$ cat src/rtl/hamming_flit_packetizer_pkg.sv
// Shared types and constants for the Hamming flit packetizer.
// Holds the Hamming(7,4) encoder used at FIFO write time.
package noc_pkg;

  localparam int FLIT_W   = 8;
  localparam int ADDR_W   = 7;
  localparam int NIBBLE_W = 4;
  localparam int CW_W     = 7;
  localparam int ENTRY_W  = ADDR_W + CW_W;

  localparam logic HEAD_BIT = 1'b1;
  localparam logic BODY_BIT = 1'b0;

  typedef enum logic {
    HEAD = 1'b0,
    BODY = 1'b1
  } ser_state_t;

  typedef struct packed {
    logic [ADDR_W-1:0] addr;
    logic [CW_W-1:0]   cw;
  } entry_t;

  // cw[0] is Hamming position 1; data sits at positions 3,5,6,7
  function automatic logic [CW_W-1:0] hamming74_encode(
    input logic [NIBBLE_W-1:0] nibble
  );
    logic p1;
    logic p2;
    logic p3;
    p1 = nibble[0] ^ nibble[1] ^ nibble[3];
    p2 = nibble[0] ^ nibble[2] ^ nibble[3];
    p3 = nibble[1] ^ nibble[2] ^ nibble[3];
    return {nibble[3], nibble[2], nibble[1], p3,
            nibble[0], p2, p1};
  endfunction

endpackage

$ cat src/rtl/hamming_flit_packetizer_if.sv
// Input nibble handshake and output flit handshake.
// slave faces the packetizer; master faces the driver.
interface hamming_flit_packetizer_if;
  import noc_pkg::*;

  logic                in_valid;
  logic                in_ready;
  logic [NIBBLE_W-1:0] in_data;
  logic [ADDR_W-1:0]   in_addr;
  logic                flit_valid;
  logic                flit_ready;
  logic [FLIT_W-1:0]   flit_out;

  modport slave (
    input  in_valid,
    input  in_data,
    input  in_addr,
    output in_ready,
    output flit_valid,
    output flit_out,
    input  flit_ready
  );

  modport master (
    output in_valid,
    output in_data,
    output in_addr,
    input  in_ready,
    input  flit_valid,
    input  flit_out,
    output flit_ready
  );

endinterface

$ cat src/rtl/hamming_flit_packetizer_fifo.sv
// Synchronous FIFO with occupancy count.
// Push at full and pop at empty are ignored.
module noc_sync_fifo #(
  parameter int WIDTH = 14,
  parameter int DEPTH = 4
) (
  input  logic                     clk,
  input  logic                     rst_n,
  input  logic                     push,
  input  logic                     pop,
  input  logic [WIDTH-1:0]         wdata,
  output logic [WIDTH-1:0]         rdata,
  output logic                     full,
  output logic                     empty,
  output logic [$clog2(DEPTH):0]   count
);

  localparam int AW = $clog2(DEPTH);
  localparam logic [AW:0] CAP = (AW+1)'(DEPTH);

  logic [WIDTH-1:0] mem [DEPTH];
  logic [AW-1:0]    wptr;
  logic [AW-1:0]    rptr;
  logic             do_push;
  logic             do_pop;

  assign full    = (count == CAP);
  assign empty   = (count == '0);
  assign do_push = push && !full;
  assign do_pop  = pop && !empty;
  assign rdata   = mem[rptr];

  // Storage carries no reset; contents are don't-care until written
  always_ff @(posedge clk) begin
    if (do_push) begin
      mem[wptr] <= wdata;
    end
  end

  always_ff @(posedge clk or negedge rst_n) begin
    if (!rst_n) begin
      wptr  <= '0;
      rptr  <= '0;
      count <= '0;
    end else begin
      if (do_push) begin
        wptr <= wptr + 1'b1;
      end
      if (do_pop) begin
        rptr <= rptr + 1'b1;
      end
      unique case ({do_push, do_pop})
        2'b10:   count <= count + 1'b1;
        2'b01:   count <= count - 1'b1;
        default: count <= count;
      endcase
    end
  end

endmodule

$ cat src/rtl/hamming_flit_packetizer.sv
// Encodes nibbles, queues them, and emits head/body flit pairs.
// Outputs are driven only from registered state.
module hamming_flit_packetizer
  import noc_pkg::*;
#(
  parameter int DEPTH = 4,
  parameter int CNT_W = 16
) (
  input  logic                   clk,
  input  logic                   rst_n,
  hamming_flit_packetizer_if.slave bus,
  output logic [$clog2(DEPTH):0] fifo_count,
  output logic [CNT_W-1:0]       pkt_count
);

  entry_t            wr_entry;
  entry_t            rd_entry;
  logic [ENTRY_W-1:0] rd_raw;
  ser_state_t        state;
  ser_state_t        state_nx;
  logic              push;
  logic              pop;
  logic              full;
  logic              empty;
  logic [FLIT_W-1:0] flit;

  assign wr_entry.addr = bus.in_addr;
  assign wr_entry.cw   = hamming74_encode(bus.in_data);
  assign rd_entry      = entry_t'(rd_raw);

  // Full blocks intake even when a pop lands in the same cycle
  assign bus.in_ready   = !full;
  assign push           = bus.in_valid && !full;
  assign bus.flit_valid = !empty;
  assign bus.flit_out   = flit;

  noc_sync_fifo #(
    .WIDTH (ENTRY_W),
    .DEPTH (DEPTH)
  ) u_fifo (
    .clk   (clk),
    .rst_n (rst_n),
    .push  (push),
    .pop   (pop),
    .wdata (wr_entry),
    .rdata (rd_raw),
    .full  (full),
    .empty (empty),
    .count (fifo_count)
  );

  always_comb begin
    state_nx = state;
    pop      = 1'b0;
    flit     = {HEAD_BIT, rd_entry.addr};
    unique case (state)
      HEAD: begin
        if (!empty && bus.flit_ready) begin
          state_nx = BODY;
        end
      end
      BODY: begin
        flit = {BODY_BIT, rd_entry.cw};
        if (!empty && bus.flit_ready) begin
          pop      = 1'b1;
          state_nx = HEAD;
        end
      end
      default: state_nx = HEAD;
    endcase
  end

  always_ff @(posedge clk or negedge rst_n) begin
    if (!rst_n) begin
      state     <= HEAD;
      pkt_count <= '0;
    end else begin
      state <= state_nx;
      if (pop) begin
        pkt_count <= pkt_count + 1'b1;
      end
    end
  end

endmodule

$ cat src/flat_wrapper.sv
// flat-port wrapper written by rule: the top's interface ports become plain ports
module hamming_flit_packetizer_flat import noc_pkg::*;
#(
  parameter int DEPTH = 4,
  parameter int CNT_W = 16
)
  (clk, rst_n, fifo_count, pkt_count, bus_in_valid, bus_in_data, bus_in_addr, bus_in_ready, bus_flit_valid, bus_flit_out, bus_flit_ready);
  hamming_flit_packetizer_if bus_i ();
  input  logic clk;
  input  logic rst_n;
  output logic [$clog2(DEPTH):0] fifo_count;
  output logic [CNT_W-1:0] pkt_count;
  input wire logic [$bits(bus_i.in_valid)-1:0] bus_in_valid;
  input wire logic [$bits(bus_i.in_data)-1:0] bus_in_data;
  input wire logic [$bits(bus_i.in_addr)-1:0] bus_in_addr;
  output wire logic [$bits(bus_i.in_ready)-1:0] bus_in_ready;
  output wire logic [$bits(bus_i.flit_valid)-1:0] bus_flit_valid;
  output wire logic [$bits(bus_i.flit_out)-1:0] bus_flit_out;
  input wire logic [$bits(bus_i.flit_ready)-1:0] bus_flit_ready;
  assign bus_i.in_valid = bus_in_valid;
  assign bus_i.in_data = bus_in_data;
  assign bus_i.in_addr = bus_in_addr;
  assign bus_in_ready = bus_i.in_ready;
  assign bus_flit_valid = bus_i.flit_valid;
  assign bus_flit_out = bus_i.flit_out;
  assign bus_i.flit_ready = bus_flit_ready;
  hamming_flit_packetizer #(.DEPTH(DEPTH), .CNT_W(CNT_W)) u_core (.clk(clk), .rst_n(rst_n), .bus(bus_i), .fifo_count(fifo_count), .pkt_count(pkt_count));
endmodule
$ cat config.mk
export PLATFORM = ihp-sg13g2
export DESIGN_NAME = hamming_flit_packetizer_flat
export DESIGN_NICKNAME = d
export VERILOG_FILES = /design/src/rtl/hamming_flit_packetizer_pkg.sv /design/src/rtl/hamming_flit_packetizer_if.sv /design/src/rtl/hamming_flit_packetizer_fifo.sv /design/src/rtl/hamming_flit_packetizer.sv /design/src/flat_wrapper.sv
export SDC_FILE = /design/constraint.sdc
export NUM_CORES = 1
export LEC_CHECK = 0
export ABC_AREA = 1
export BUFFER_PORTS_ARGS = -buffer_cell sg13g2_buf_2
export CAP_MARGIN = 20
export CELL_PAD_IN_SITES_DETAIL_PLACEMENT = 1
export CELL_PAD_IN_SITES_GLOBAL_PLACEMENT = 2
export CORE_MARGIN = 20
export CORE_UTILIZATION = 39
export CTS_CLUSTER_DIAMETER = 60
export CTS_CLUSTER_SIZE = 8
export DETAILED_ROUTE_END_ITERATION = 16
export PLACE_DENSITY_LB_ADDON = 0.1
export RECOVER_POWER = 100
export SKIP_LAST_GASP = 1
export SYNTH_ARGS = -nofsm -noshare
export SYNTH_HDL_FRONTEND = slang
export SYNTH_HIERARCHICAL = 1
export SYNTH_SLANG_ARGS = --single-unit
export TNS_END_PERCENT = 5
$ cat constraint.sdc
create_clock -name clk -period 2.1 [get_ports clk]
set_input_delay 0.21 -clock clk [delete_from_list [all_inputs] [get_ports clk]]
set_output_delay 0.21 -clock clk [all_outputs]
set_load 0.03 [all_outputs]
; ---- Word level (Yosys, flattened, before mapping)
; Memory sizes are Yosys's and may differ from the RTL's.
; Index checks and enable logic that the tools add are counted.
[word_totals]
ram_bits = 56
out_inout_bits = 29
register_bits = 24
inputBits = 15
n_memories = 1
[mem_list]
columns = name, words, word_bits, read_ports, rd_ports_with_merged_regs, wr, line_no
row1 = u_core.u_fifo.mem, 4, 14, 1, 0, 1, hamming_flit_packetizer_fifo.sv:21  ; logic [WIDTH-1:0] mem [DEPTH];
[op_classes]
n_addsub = 5
muxes = 8
bitwise = 7
n_eq_ne = 3
n_reduce_logical = 8
[op_table]
columns = cell, count
row1 = $add A16 B1 Y16 const B, 1
row2 = $mux W8, 1
row3 = $pmux W3 S2, 1
row4 = $xor A1 B1 Y1, 6
row5 = $mux W1, 5
row6 = $add A2 B1 Y2 const B, 2
row7 = $logic_and A1 B1 Y1, 4
row8 = $add A3 B1 Y3 const B, 1
row9 = $eq A3 B3 Y1 const B, 1
row10 = $logic_not A3 Y1, 1
row11 = $sub A3 B1 Y3 const B, 1
row12 = $eq A2 B1 Y1 const B, 1
row13 = $eq A2 B2 Y1 const B, 1
row14 = $logic_not A1 Y1, 2
row15 = $pmux W1 S2, 1
row16 = $reduce_bool A2 Y1, 1
row17 = $not A1 Y1, 1

; ---- Depth between registers and ports, before layout
; Gate-level depths: netlist of the first run.
[logic_depth]
word_depth = 8
mapped_depth = 13
mapped_depth_nobuf = 13

; ---- By module
; Netlist of the first run, hierarchy kept.
[modules_own_cells]
columns = mod, area_each_um2, seq_area_each_um2, n_inst, cells_each
row1 = noc_sync_fifo, 5310.2, 3086.3, 1, 324
row2 = hamming_flit_packetizer, 1649.3, 832.8, 1, 87

; ---- Worst setup path before layout of the first run
; OpenSTA, ideal clock, no wires.
[synth_timing]
kind = flip-flop to flip-flop
from = register u_core.u_fifo.count[0]
to = register u_core.pkt_count[15]
setup_ps = 126
period_less_slack_ps = 1703
arrival_ps = 1577
path_slack_ps = 397
n_path_buf = 0
path_stages_with_launch = 13
cell_sequence = dfrbpq_1 > nor2_2 > nand2_1 > inv_1 > inv_2 > nand2_2 > nor2_2 > nand4_1 > nor3_2 > nand3_1 > nor3_2 > nand3_1 > xnor2_1
[synth_via]
elab_chain_len = 5
[synth_lines]
columns = item, line_no
row1 = start: declaration, hamming_flit_packetizer_fifo.sv:15  ; output logic [$clog2(DEPTH):0] count
row2 = start signal: assignment, hamming_flit_packetizer_fifo.sv:53  ; 2'b10: count <= count + 1'b1;
row3 = start signal: assignment, hamming_flit_packetizer_fifo.sv:54  ; 2'b01: count <= count - 1'b1;
row4 = start signal: assignment, hamming_flit_packetizer_fifo.sv:55  ; default: count <= count;
row5 = $logic_not A3 Y1, hamming_flit_packetizer_fifo.sv:28  ; assign empty = (count == '0);
row6 = named net u_core.empty, hamming_flit_packetizer.sv:24  ; logic empty;
row7 = $logic_not A1 Y1, --
row8 = named net bus_flit_valid, flat_wrapper.sv:17  ; output wire logic [$bits(bus_i.flit_valid)-1:0] bus_flit_valid;
row9 = $logic_and A1 B1 Y1, hamming_flit_packetizer.sv:64  ; if (!empty && bus.flit_ready) begin
row10 = $mux W1, hamming_flit_packetizer.sv:64
row11 = $mux W1, hamming_flit_packetizer.sv:56  ; unique case (state)
row12 = named net u_core.pop, hamming_flit_packetizer.sv:22  ; logic pop;
row13 = end signal: assignment, hamming_flit_packetizer.sv:80  ; pkt_count <= pkt_count + 1'b1;
row14 = end: declaration, hamming_flit_packetizer.sv:13  ; output logic [CNT_W-1:0] pkt_count
; The timed path passes the listed nets, and every way through them passes these cells.
; A chain may end at the register's enable or synchronous reset.

; ---- Worst setup path after layout of the first run
[layout_timing]
from = register u_core.u_fifo.count[0]
to = register u_core.pkt_count[15]
[layout_via]
elab_chain_len = 5
[layout_lines]
columns = item, line_no
row1 = $logic_not A3 Y1, hamming_flit_packetizer_fifo.sv:28
row2 = named net u_core.empty, hamming_flit_packetizer.sv:24
row3 = $logic_not A1 Y1, hamming_flit_packetizer.sv:64
row4 = $logic_and A1 B1 Y1, hamming_flit_packetizer.sv:64
row5 = $mux W1, hamming_flit_packetizer.sv:64
row6 = $mux W1, hamming_flit_packetizer.sv:56
row7 = named net u_core.pop, hamming_flit_packetizer.sv:22
; The timed path passes the listed nets, and every way through them passes these cells.

==> results by group, run 1 <==
STA
  – Final setup violation count: 0
  – Max transition margin: between 80% and 90%
  – Hold Slack: slightly above 60 ps
  – Max-fanout violation count: 1
  – Worst-margin pin slew: about 360 ps
  – Worst clock skew: 7.58 ps
  – Period utilization: 82.4%
  – FMAX: around 580 MHz
  – Hold Violations, Final: 0
  – Sum Neg Setup Slack: 0 ps
  – RSZ-0062 raised after global routing: false
  – Final slew viol count: 0
  – Min Clock Period, post-route: 1730 ps

Setup path
  – Critical path type: reg2reg
  – Crit path max fanout: 6
  – Stages on worst setup path: 12
  – Crit path to: u_core/pkt_count[15]$_DFFE_PN0P_
  – Cells on worst reg2reg path: 12
  – Cell family with most CP delay: simple AND/OR/NAND/NOR gates
  – FF-to-FF End: u_core/pkt_count[15]$_DFFE_PN0P_
  – CP Buf/Inv Count: 2
  – Worst Path Arrival: just under 2000 ps
  – Critical Path Max Stage Delay: about 240 ps
  – Worst path cell trace: nor2_1 -> nand2_1 -> inv_1 -> inv_1 -> nand2_2 -> nor2_1 -> nand4_1 -> nor3_2 -> nand3_1 -> nor3_2 -> nand3_1 -> xnor2_1
  – Worst R2R Setup Slack: 370 ps
  – Worst setup SP type: flop
  – Required time worst endpoint: 2320 ps
  – CP Launch Point: u_core/u_fifo/count[0]$_DFFE_PN0P_
  – Critical Path Sink Type: flop
  – R2R Path Start: u_core/u_fifo/count[0]$_DFFE_PN0P_
  – Critical Path Slowest Stage Cell: nand4_1

Final layout
  – Proportion of layout cells with a drive suffix above 1: ~8%
  – Antenna Cells: 0
  – Nets: approximately 560
  – Design area: about 8000 sq um
  – Layout area overhead: 15.3%
  – Fill count: 1202

Clocking
  – H-tree levels: 4
  – TritonCTS buffer count: 17
  – Clk root buf: buf_4
  – Worst-path clk slew: roughly 30 ps
  – Longest Clk Path Bufs: 2
  – # resized after CTS: 0
  – CTS tree: built
  – # hold bufs at CTS: 0
  – Post CTS Setup Buffer Count: 0
  – Clock sink count: 80
  – Worst-Skew Late Latency: approximately 340 ps

Outcome
  – Outcome: finished, violations left
  – Failing checks: fanout limit

Global routing
  – Largest net degree at the start of global routing: 17
  – Total track usage: under 10%
  – GRT overflow: 0
  – Global-route wire length before repair: 20700 um
  – Vias in the first global route: roughly 3300
  – Initial antenna violation count: 0

Synthesis
  – Cell count after synthesis: about 400
  – Multiplexer share of the synthesized area: 2.01%
  – Synth Cell Area: 6960 sq um
  – Post-synth top flop: dfrbpq_1
  – Largest family of logic cells by synthesized area: simple AND/OR/NAND/NOR gates
  – Xor and xnor area share after synthesis: 4.38%
  – Sequential element share of the synthesized area: between 50% and 60%
  – Number of library cell types mapped by synthesis: 25
  – Post-synth top area share: 56.3%
  – Area leader, netlist: dfrbpq_1
  – Synth Warn #: 5
  – Yosys reg bits: 80
  – Area contributors post-synth: dfrbpq_1, nand2_1, o21ai_1, a21oi_1, xnor2_1
  – Simple-gate portion of the synthesized area: approximately 15%
  – Syn_area_per_cell: ~17 sq um
  – Post-synthesis compound-gate area fraction: ~15%

Route
  – DR vias: roughly 3000
  – Mean routed wirelength per cell: roughly 24 um
  – Vias per cell: ~5.5
  – Routed Wire Length: around 13000 um
  – Initial DRT Pass Iterations: 4
  – Residual DRC: 0
  – ANT nets after route: 0
  – Drt initial violations: 86

Floorplan
  – Core Rows: 34
  – Initial Util: between 40 and 50%
  – Die width: approximately 170 um
  – I/O Pins: 44
  – Core area: about 17000 sq um
  – Chip Height: 174 um
  – # Taps: 0
  – Die area: ~30000 sq um

Power
  – Leakage Power: around 550 nW
  – IR drop worst, VDD: 6870 uV
  – Net Sw Power: about 1.7 mW
  – Flop pwr share: 54.3%
  – P_int: between 4 and 5 mW
  – Combinational share of power: roughly 29%
  – Pwr Density: between 700 and 800 nW/um^2
  – Net Sw Frac: 29.5%
  – Final Power: slightly below 6 mW
  – Clock power frac: approximately 17%

Run
  – Max-cap viol count: 0

Placed design
  – Final HPWL DP: 10100 um
  – IO buf count: 43
  – Final Wtd Congestion: 0.490
  – Placed cell areas: roughly 7700 sq um

Min path
  – Hold Crit Class: in2reg
==> cells in the final DEF, fill, tap and decap left out <==
cell type  Yosys  routed
xor2_1         5       5
nand3_1        9       9
o21ai_1       57      57
buf_1         10      65
nor3_1         2       2
inv_1         38      39
xnor2_1       16      16
nand2_2        1       1
buf_4          6       1
inv_8          1       1
nor2b_1        4       4
tiehi          1      56
a22oi_1       14      14
nor2_1         6       8
buf_2          0      13
dfrbpq_1      80      80
nor3_2         3       3
a21oi_1       37      38
nand2_1      101     101
mux2_2         7       7
buf_8          4      16
nand4_1        4       4
==> cell families (layout without fill, tap and decap cells) <==
| family | count (synthesis) | in the layout |
|---|---|---|
| xor gates and xnor gates | 21 | 21 |
| muxes | 7 | 7 |
| buffers and inverters | 61 | 135 |
| and+or+nand+nor | 132 | 132 |
| AOI/OAI and AO/OA | 109 | 109 |
| DFF | 80 | 80 |
| other | 1 | 56 |
==> worst min-delay path by stage <==
stage	from	endpoint	slack, ps	cells past startpoint
6_report	bus_flit_ready	u_core/state$_DFF_PN0_	60	3
5_1_grt	bus_flit_ready	u_core/state$_DFF_PN0_	30	3
4_1_cts	bus_flit_ready	u_core/state$_DFF_PN0_	60	3
3_5_place_dp	u_core/pkt_count[15]$_DFFE_PN0P_	u_core/pkt_count[15]$_DFFE_PN0P_	280	1
3_3_place_gp	u_core/pkt_count[15]$_DFFE_PN0P_	u_core/pkt_count[15]$_DFFE_PN0P_	270	1
2_1_floorplan	u_core/u_fifo/mem[0][10]$_DFFE_PP_	u_core/u_fifo/mem[0][10]$_DFFE_PP_	270	2
==> synth_stat cells (2+ instances only) <==
library cell	number
nor3_1	2
xor2_1	5
nand2_1	101
nor2_2	2
a22oi_1	14
buf_4	6
o21ai_1	57
buf_1	10
nand4_1	4
a21oi_1	37
mux2_2	7
dfrbpq_1	80
xnor2_1	16
nor3_2	3
buf_8	4
nand3_1	9
inv_1	38
nor2_1	6
nor2b_1	4
==> through the flow <==
step,setup WS (ps),utilization (%),cells
global route,138,47.0,540
detailed placement,429,45.1,523
CTS,360,47.4,540
global placement,553,45.1,523
finish,369,47.0,540
floorplan,397,-,466
==> worst register-to-register path, stage by stage, from the launching register on <==
cell and delay (ps):
dfrbpq_1 220, nor2_1 130, nand2_1 70, inv_1 30, inv_1 50, nand2_2 60
nor2_1 120, nand4_1 240, nor3_2 180, nand3_1 190, nor3_2 130, nand3_1 110
xnor2_1 100
==> layout make-up <==
class | count | area, sq um | share of cell area, %
Clock buffer | 17 | 392 | 4.88
Tie cell | 56 | 406 | 5.06
Multi-Input combinational cell | 269 | 2490 | 31.0
Timing Repair Buffer | 78 | 590 | 7.35
Inverter | 40 | 230 | 2.87
Sequential cell | 80 | 3920 | 48.8
==> state kept, by name, summed over array words and instances (netlist names) <==
| name | count |
|---|---|
| u_core/u_fifo/count | 3 |
| u_core/u_fifo/mem | 56 |
| u_core/state | 1 |
| u_core/u_fifo/rptr | 2 |
| u_core/u_fifo/wptr | 2 |
| u_core/pkt_count | 16 |
==> per-layer routing <==
metal   up-vias  track usage [%]  wire (um)
Metal5        -                0          0
Metal4        0                0        125
Metal3       11             9.75       5650
Metal2     1332             15.0       7060
Metal1     1620                -          -
==> power groups by stage <==
| stage | clock [mW] | sequential, mW | combinational, mW |
|---|---|---|---|
| after floorplan | 0 | 3.19 | 1.28 |
| after global placement | 0 | 3.18 | 1.76 |
| after detailed placement | 0 | 3.20 | 1.79 |
| after CTS | 0.994 | 3.18 | 1.80 |
| after global routing | 1.05 | 3.22 | 1.92 |
| final | 0.965 | 3.16 | 1.70 |
(Power assumes the default switching activity.)
==> run 2: changes to the inputs <==
Settings changed: ABC_AREA 1 to 0, CORE_UTILIZATION 39 to 40.
Clock period 2.1 ns to 1.4 ns, I/O delays scaled along.
==> run 2 against run 1 <==
The run still ends with fanout limit unresolved. Sequential share of layout area is 0.48 points lower. Largest power group unchanged. Core utilization is 2.8 points higher. Clock skew is 4.8 ps lower. Clock power is 66% higher. Die area is 3.0% lower. Sequential power is 54% higher. Critical endpoint is now bus_flit_out[6]. Clock-buffer cell count is 15 higher.
==> results by group, run 2 <==
Outcome
  – Outcome: finished, violations left
  – Failing checks: fanout limit

STA
  – Hold Slack: ~27 ps
  – Max-fanout violation count: 1
  – Min Clock Period, post-route: about 1400 ps
  – Final slew viol count: 0
  – Period utilization: a little over nine tenths
  – Worst clock skew: ~2.8 ps
  – Final worst slack: roughly 48 ps
  – Max transition margin: ~88%
  – Worst-margin pin slew: between 200 and 300 ps
  – Hold Violations, Final: 0
  – RSZ-0062 raised after global routing: true
  – FMAX: about 740 MHz
  – Final setup violation count: 0

Floorplan
  – I/O Pins: 44
  – Core Rows: 33
  – Core area: 16300 sq um
  – Initial Util: between 40% and 50%
  – # Taps: 0
  – Die area: roughly 29000 sq um
  – Die width: around 170 um
  – Chip Height: roughly 170 um

Min path
  – Hold Crit Depth: 2
  – Hold path startpoint: bus_in_addr[6]
  – Hold Crit Class: in2reg
  – Hold endpoint: u_core/u_fifo/mem[3][13]$_DFFE_PP_

Global routing
  – GRT overflow: 0
  – Vias in the first global route: roughly 2600
  – Global-route wire length before repair: about 17000 um
  – Initial antenna violation count: 0
  – Total track usage: ~5.3%
  – Largest net degree at the start of global routing: 17

Placed design
  – IO buf count: 43
  – Placed cells: ~370
  – Placed cell areas: approximately 7600 sq um
  – Post-Place Worst Slack: roughly 12 ps
  – Final HPWL DP: 8280 um
  – Final Wtd Congestion: 0.479

Setup path
  – Critical Path Slowest Stage Cell: mux4_1
  – CP Buf/Inv Count: 3
  – Crit-path most repeated cell: buf_8
  – Critical Path Sink Type: primary output
  – Critical Path Max Stage Delay: about 250 ps
  – Crit path max fanout: 7
  – Cell family with most CP delay: multiplexers
  – R2R Path Start: u_core/u_fifo/count[1]$_DFFE_PN0P_
  – Required time worst endpoint: approximately 1300 ps
  – Worst setup SP type: flop
  – Worst R2R Setup Slack: ~70 ps
  – Worst path cell trace: buf_8 -> buf_8 -> mux4_1 -> mux2_2 -> buf_2
  – Cells on worst reg2reg path: 8
  – FF-to-FF End: u_core/u_fifo/mem[0][0]$_DFFE_PP_
  – Critical path type: reg2out
  – Worst Path Arrival: around 1200 ps

Clocking
  – CTS tree: built
  – Post CTS Setup Buffer Count: 0
  – Clk root buf: buf_4
  – Worst-path clk slew: 30 ps
  – TritonCTS buffer count: 17
  – Clock sink count: 80
  – H-tree levels: 4
  – Worst-Skew Late Latency: roughly 330 ps
  – Longest Clk Path Bufs: 2
  – # hold bufs at CTS: 0

Final layout
  – Top Registers: u_core/u_fifo/mem x56, u_core/pkt_count x16, u_core/u_fifo/count x3
  – Nets: between 400 and 500
  – Layout area overhead: 18.2%
  – Multi-input logic area: about 2600 sq um
  – FF+latch area: 3920 sq um
  – Commonest non-fill, non-tap cell in the layout: dfrbpq_1
  – Largest Register: u_core/u_fifo/mem
  – Design area: between 8000 and 9000 sq um
  – Antenna Cells: 0
  – Final instance count without filler cells: ~400
  – Fill count: between 1000 and 1500
  – Most frequent cells in the layout: dfrbpq_1, buf_1, tiehi
  – Proportion of layout cells with a drive suffix above 1: between 10% and 20%
  – Max FFs per register: 56

Synthesis
  – Cell count after synthesis: roughly 260
  – Area contributors post-synth: dfrbpq_1, mux2_1, mux4_1, xnor2_1, mux2_2
  – Post-synth top flop: dfrbpq_1
  – Post-synth top area share: between 50% and 60%
  – Syn_area_per_cell: ~26 sq um
  – Synth Warn #: 5
  – Yosys reg bits: 80
  – Commonest cells post-synth: dfrbpq_1, mux2_1, xnor2_1, mux2_2, mux4_1
  – Top-count cell post-synth: dfrbpq_1
  – Synth Cell Area: just under 7000 sq um
  – Sequential element share of the synthesized area: approximately 57%
  – Number of library cell types mapped by synthesis: 32
  – Area leader, netlist: dfrbpq_1

Route
  – Mean routed wirelength per cell: 27.1 um
  – Drt initial violations: 86
  – Residual DRC: 0
  – Metal4 WL: 0 um
  – DR WL Metal3: about 5000 um
  – Wire length on Metal2: between 6000 and 7000 um
  – Vias per cell: 5.46
  – Routed Wire Length: about 11000 um
  – DR vias: ~2200
  – ANT nets after route: 0
  – Initial DRT Pass Iterations: 3

Power
  – Leakage Power: roughly 530 nW
  – Final Power: 9.50 mW
  – IR drop worst, VDD: 25800 uV
  – Pwr Density: about 1200 nW/um^2

Run
  – Max-cap viol count: 0
[run 2: how the worst max path moves through the flow]
stage                                       start                                  to  slack [ps]  cells after the start
3_5_place_dp   u_core/u_fifo/count[1]$_DFFE_PN0P_   u_core/u_fifo/mem[0][3]$_DFFE_PP_          10                      8
2_1_floorplan  u_core/u_fifo/count[1]$_DFFE_PN0P_   u_core/u_fifo/mem[2][3]$_DFFE_PP_           3                      9
6_report        u_core/u_fifo/rptr[0]$_DFFE_PN0P_                     bus_flit_out[6]          50                      5
3_3_place_gp   u_core/u_fifo/count[1]$_DFFE_PN0P_  u_core/u_fifo/mem[2][13]$_DFFE_PP_          90                      8
5_1_grt        u_core/u_fifo/count[1]$_DFFE_PN0P_   u_core/u_fifo/mem[1][8]$_DFFE_PP_         -50                      8
4_1_cts         u_core/u_fifo/rptr[0]$_DFFE_PN0P_                     bus_flit_out[6]         -70                      5
[run 2: area by class of cell]
| type | count | share of cell area [%] |
|---|---|---|
| flip-flops and latches | 80 | 48.3 |
| inverters | 8 | 0.604 |
| multi-input cells | 157 | 32.5 |
| repair buffers | 70 | 7.38 |
| tie cells | 56 | 5.01 |
| clock buffers | 32 | 6.17 |
[run 2: through the flow]
step                      util (%)  setup TNS (ps)
after global routing          49.8            -697
after detailed placement      46.8               0
final                         49.8               0
after CTS                     49.9            -209
after global placement        46.8               0
after floorplan                  -               0
[run 2: repair_timing]
item / in CTS / in global routing
setup endpoints to repair: 7 / 42
cloned: 0 / 0
gates resized for setup: 1 / 8
[run 2: routing by layer]
layer   share of wire [%]  global-route usage, %  vias up
Metal5                  0                      0        -
Metal4                  0                      0        0
Metal2                 55                   13.2      978
Metal3                 45                   8.68        0
Metal1                  -                      -     1221
[run 2: cells by family (layout without fill, tap and decap cells)]
logic type	after synthesis	in the layout	share of synthesized area, %
simple gates	46	46	6.95
buf+inv	21	110	4.26
flops	80	80	57.1
mux	78	78	25.1
other cells	1	56	0.106
xor+xnor	25	25	5.29
compound gates	8	8	1.19
[run 2: worst reg2reg max path: stages (launching register included)]
cell and delay [ps]:
dfrbpq_1 220, nor2_2 50, nand2_2 60, inv_4 50
nor2b_2 140, inv_1 110, nor4_2 180, buf_1 200
mux2_2 210
[run 2: report_power, final]
part           total [mW]  switching [mW]  internal (mW)
registers            4.87           0.384           4.48
clock network        1.60           0.622          0.980
logic                3.03            1.31           1.72
total                9.50            2.31           7.18
==> run 3: changes to the inputs <==
Settings changed: BUFFER_PORTS_ARGS -buffer_cell sg13g2_buf_2 to not set, CORE_UTILIZATION 40 to 42, DONT_BUFFER_PORTS set to 1.
==> run 3 against run 2 <==
The run still ends with fanout limit unresolved. Die area shrank 3.7%. Final cell count is 5.0% lower. Clock-buffer cell count stayed put. Wire length increased by 3.2%. Largest cell class unchanged. Largest power group unchanged. Highest routed layer is now Metal4.
==> results by group, run 3 (synthesis results as in run 2) <==
Final layout
  – Largest Register: u_core/u_fifo/mem
  – Top Registers: u_core/u_fifo/mem x56, u_core/pkt_count x16, u_core/u_fifo/count x3
  – Layout area overhead: 17.1%
  – Design area: approximately 8000 sq um
  – Most frequent cells in the layout: dfrbpq_1, tiehi, mux2_1
  – Proportion of layout cells with a drive suffix above 1: between 10 and 15%
  – Commonest non-fill, non-tap cell in the layout: dfrbpq_1
  – Antenna Cells: 0
  – Nets: ~390
  – Max FFs per register: 56
  – Utilization after layout: between 50% and 60%
  – Fill count: about 960

Clocking
  – Post CTS Setup Buffer Count: 0
  – H-tree levels: 4
  – Worst-path clk slew: about 30 ps
  – Clk root buf: buf_4
  – Longest Clk Path Bufs: 2
  – Clock sink count: 80
  – Worst-Skew Late Latency: 330 ps
  – CTS tree: built
  – TritonCTS buffer count: 17

Global routing
  – Vias in the first global route: 2478
  – Total track usage: under 10%
  – Global-route wire length before repair: about 17000 um
  – Largest net degree at the start of global routing: 25
  – GRT overflow: 0
  – Initial antenna violation count: 0

Power
  – IR drop worst, VDD: about 6500 uV
  – Pwr Density: roughly 1200 nW/um^2
  – Flop pwr share: roughly 52%
  – Clock power frac: 17.3%
  – P_int: approximately 7 mW
  – Net Sw Frac: between 20 and 25%
  – Leakage Power: between 500 and 600 nW
  – Net Sw Power: 2.27 mW
  – Combinational share of power: 30.4%

Setup path
  – Critical path type: reg2out
  – Crit path max fanout: 8
  – Worst setup SP type: flop
  – Worst Path Arrival: 1240 ps
  – Required time worst endpoint: between 1000 and 1500 ps
  – Critical Path Sink Type: primary output

Route
  – Routed Wire Length: roughly 11000 um
  – Drt initial violations: 42
  – Initial DRT Pass Iterations: 4
  – Vias per cell: 5.64
  – Mean routed wirelength per cell: between 20 and 30 um
  – Wire length on Metal2: around 6300 um
  – Metal4 WL: 5 um
  – DR top layer: Metal4
  – DR vias: approximately 2200
  – ANT nets after route: 0
  – Residual DRC: 0
  – DR WL Metal3: around 5000 um

STA
  – FMAX: between 700 and 800 MHz
  – RSZ-0062 raised after global routing: true
  – Period utilization: approximately 100%
  – Worst-margin pin slew: around 360 ps
  – Min Clock Period, post-route: 1380 ps
  – Max-fanout violation count: 1
  – Final setup violation count: 0
  – Max transition margin: 85.7%
  – Hold Violations, Final: 0
  – Final slew viol count: 0
  – Worst clock skew: approximately 5.5 ps

Floorplan
  – Core Rows: 33
  – Chip Height: 168 um
  – Core area: approximately 16000 sq um
  – Die area: approximately 28000 sq um
  – I/O Pins: 44
  – Die width: between 150 and 200 um
  – # Taps: 0
  – Initial Util: 43.2%

Placed design
  – Placed cell areas: between 7000 and 8000 sq um
  – Final HPWL DP: 7960 um
  – Final Wtd Congestion: about 0.47
  – IO buf count: 0

Min path
  – Hold Crit Class: in2reg

Outcome
  – Outcome: finished, violations left
  – Failing checks: fanout limit

Run
  – Max-cap viol count: 0
[run 3: changes by cell type in the layout (fill, tap and decap cells not counted)]
cell	delta
buf_4	-1
dlygate4sd3_1	+13
buf_1	-11
dfrbpq_1	+1
buf_2	-20
dfrbpq_2	-1
buf_8	-1
nor4_2	+1
nor4_1	-1
[run 3: critical path, stage by stage (launching register included)]
cell      delay [ps]
dfrbpq_1         180
buf_2            220
mux4_1           310
mux2_2           200
[run 3: area by class of cell]
| cell class | instances | area [sq um] | share of cell area (%) |
|---|---|---|---|
| Clock buffer | 32 | 501 | 6.23 |
| Inverter | 8 | 49.0 | 0.610 |
| Multi-Input combinational cell | 157 | 2650 | 32.9 |
| Sequential cell | 80 | 3920 | 48.8 |
| Tie cell | 56 | 406 | 5.06 |
| Timing Repair Buffer | 50 | 512 | 6.37 |
[run 3: stage by stage]
step | TNS, ps | setup WS, ps | hold WS [ps] | std cells | power, mW
2_1_floorplan | 0 | 3.25 | 237 | 314 | 7.29
3_3_place_gp | 0 | 131 | 248 | 334 | 7.70
3_5_place_dp | 0 | 71.7 | 247 | 334 | 7.74
4_1_cts | 0 | 3.99 | 85.4 | 379 | 9.42
5_1_grt | -427 | -40.2 | 83.8 | 383 | 9.74
6_report | 0 | 21.3 | 97.1 | 383 | 9.28
[run 3: metal layers]
metal | vias up | GRT usage (%)
Metal3 | 2 | 8.98
Metal2 | 971 | 14.2
Metal4 | 0 | 0
Metal1 | 1187 | -
Metal5 | - | 0
[run 3: power groups by stage]
stage          registers, mW  clock network (mW)  logic (mW)
2_1_floorplan           4.89                   0        2.40
3_3_place_gp            4.90                   0        2.80
3_5_place_dp            4.91                   0        2.83
4_1_cts                 4.88                1.65        2.88
5_1_grt                 4.95                1.73        3.06
6_report                4.86                1.60        2.82
[run 3: repair_timing]
item / CTS / global route
gates resized for setup: 1 / 1
hold endpoints to repair: 69 / 0
hold buffers: 13 / 0
setup endpoints to repair: 4 / 26
gates cloned: 0 / 0
[run 3: final timing paths]
kind	slack, ps	depth (start not counted)	end	start
worst min-delay path	100	2	u_core/u_fifo/mem[3][0]$_DFFE_PP_	bus_in_data[0]
worst max-delay path	20	3	bus_flit_out[2]	u_core/u_fifo/rptr[0]$_DFFE_PN0P_
worst max register to register	100	9	u_core/u_fifo/mem[1][6]$_DFFE_PP_	u_core/u_fifo/count[0]$_DFFE_PN0P_
min in group asynchronous	440	2	u_core/u_fifo/count[2]$_DFFE_PN0P_	rst_n
max in group asynchronous	420	4	u_core/pkt_count[2]$_DFFE_PN0P_	rst_n
worst min register to register	320	1	u_core/u_fifo/mem[3][3]$_DFFE_PP_	u_core/u_fifo/mem[3][3]$_DFFE_PP_
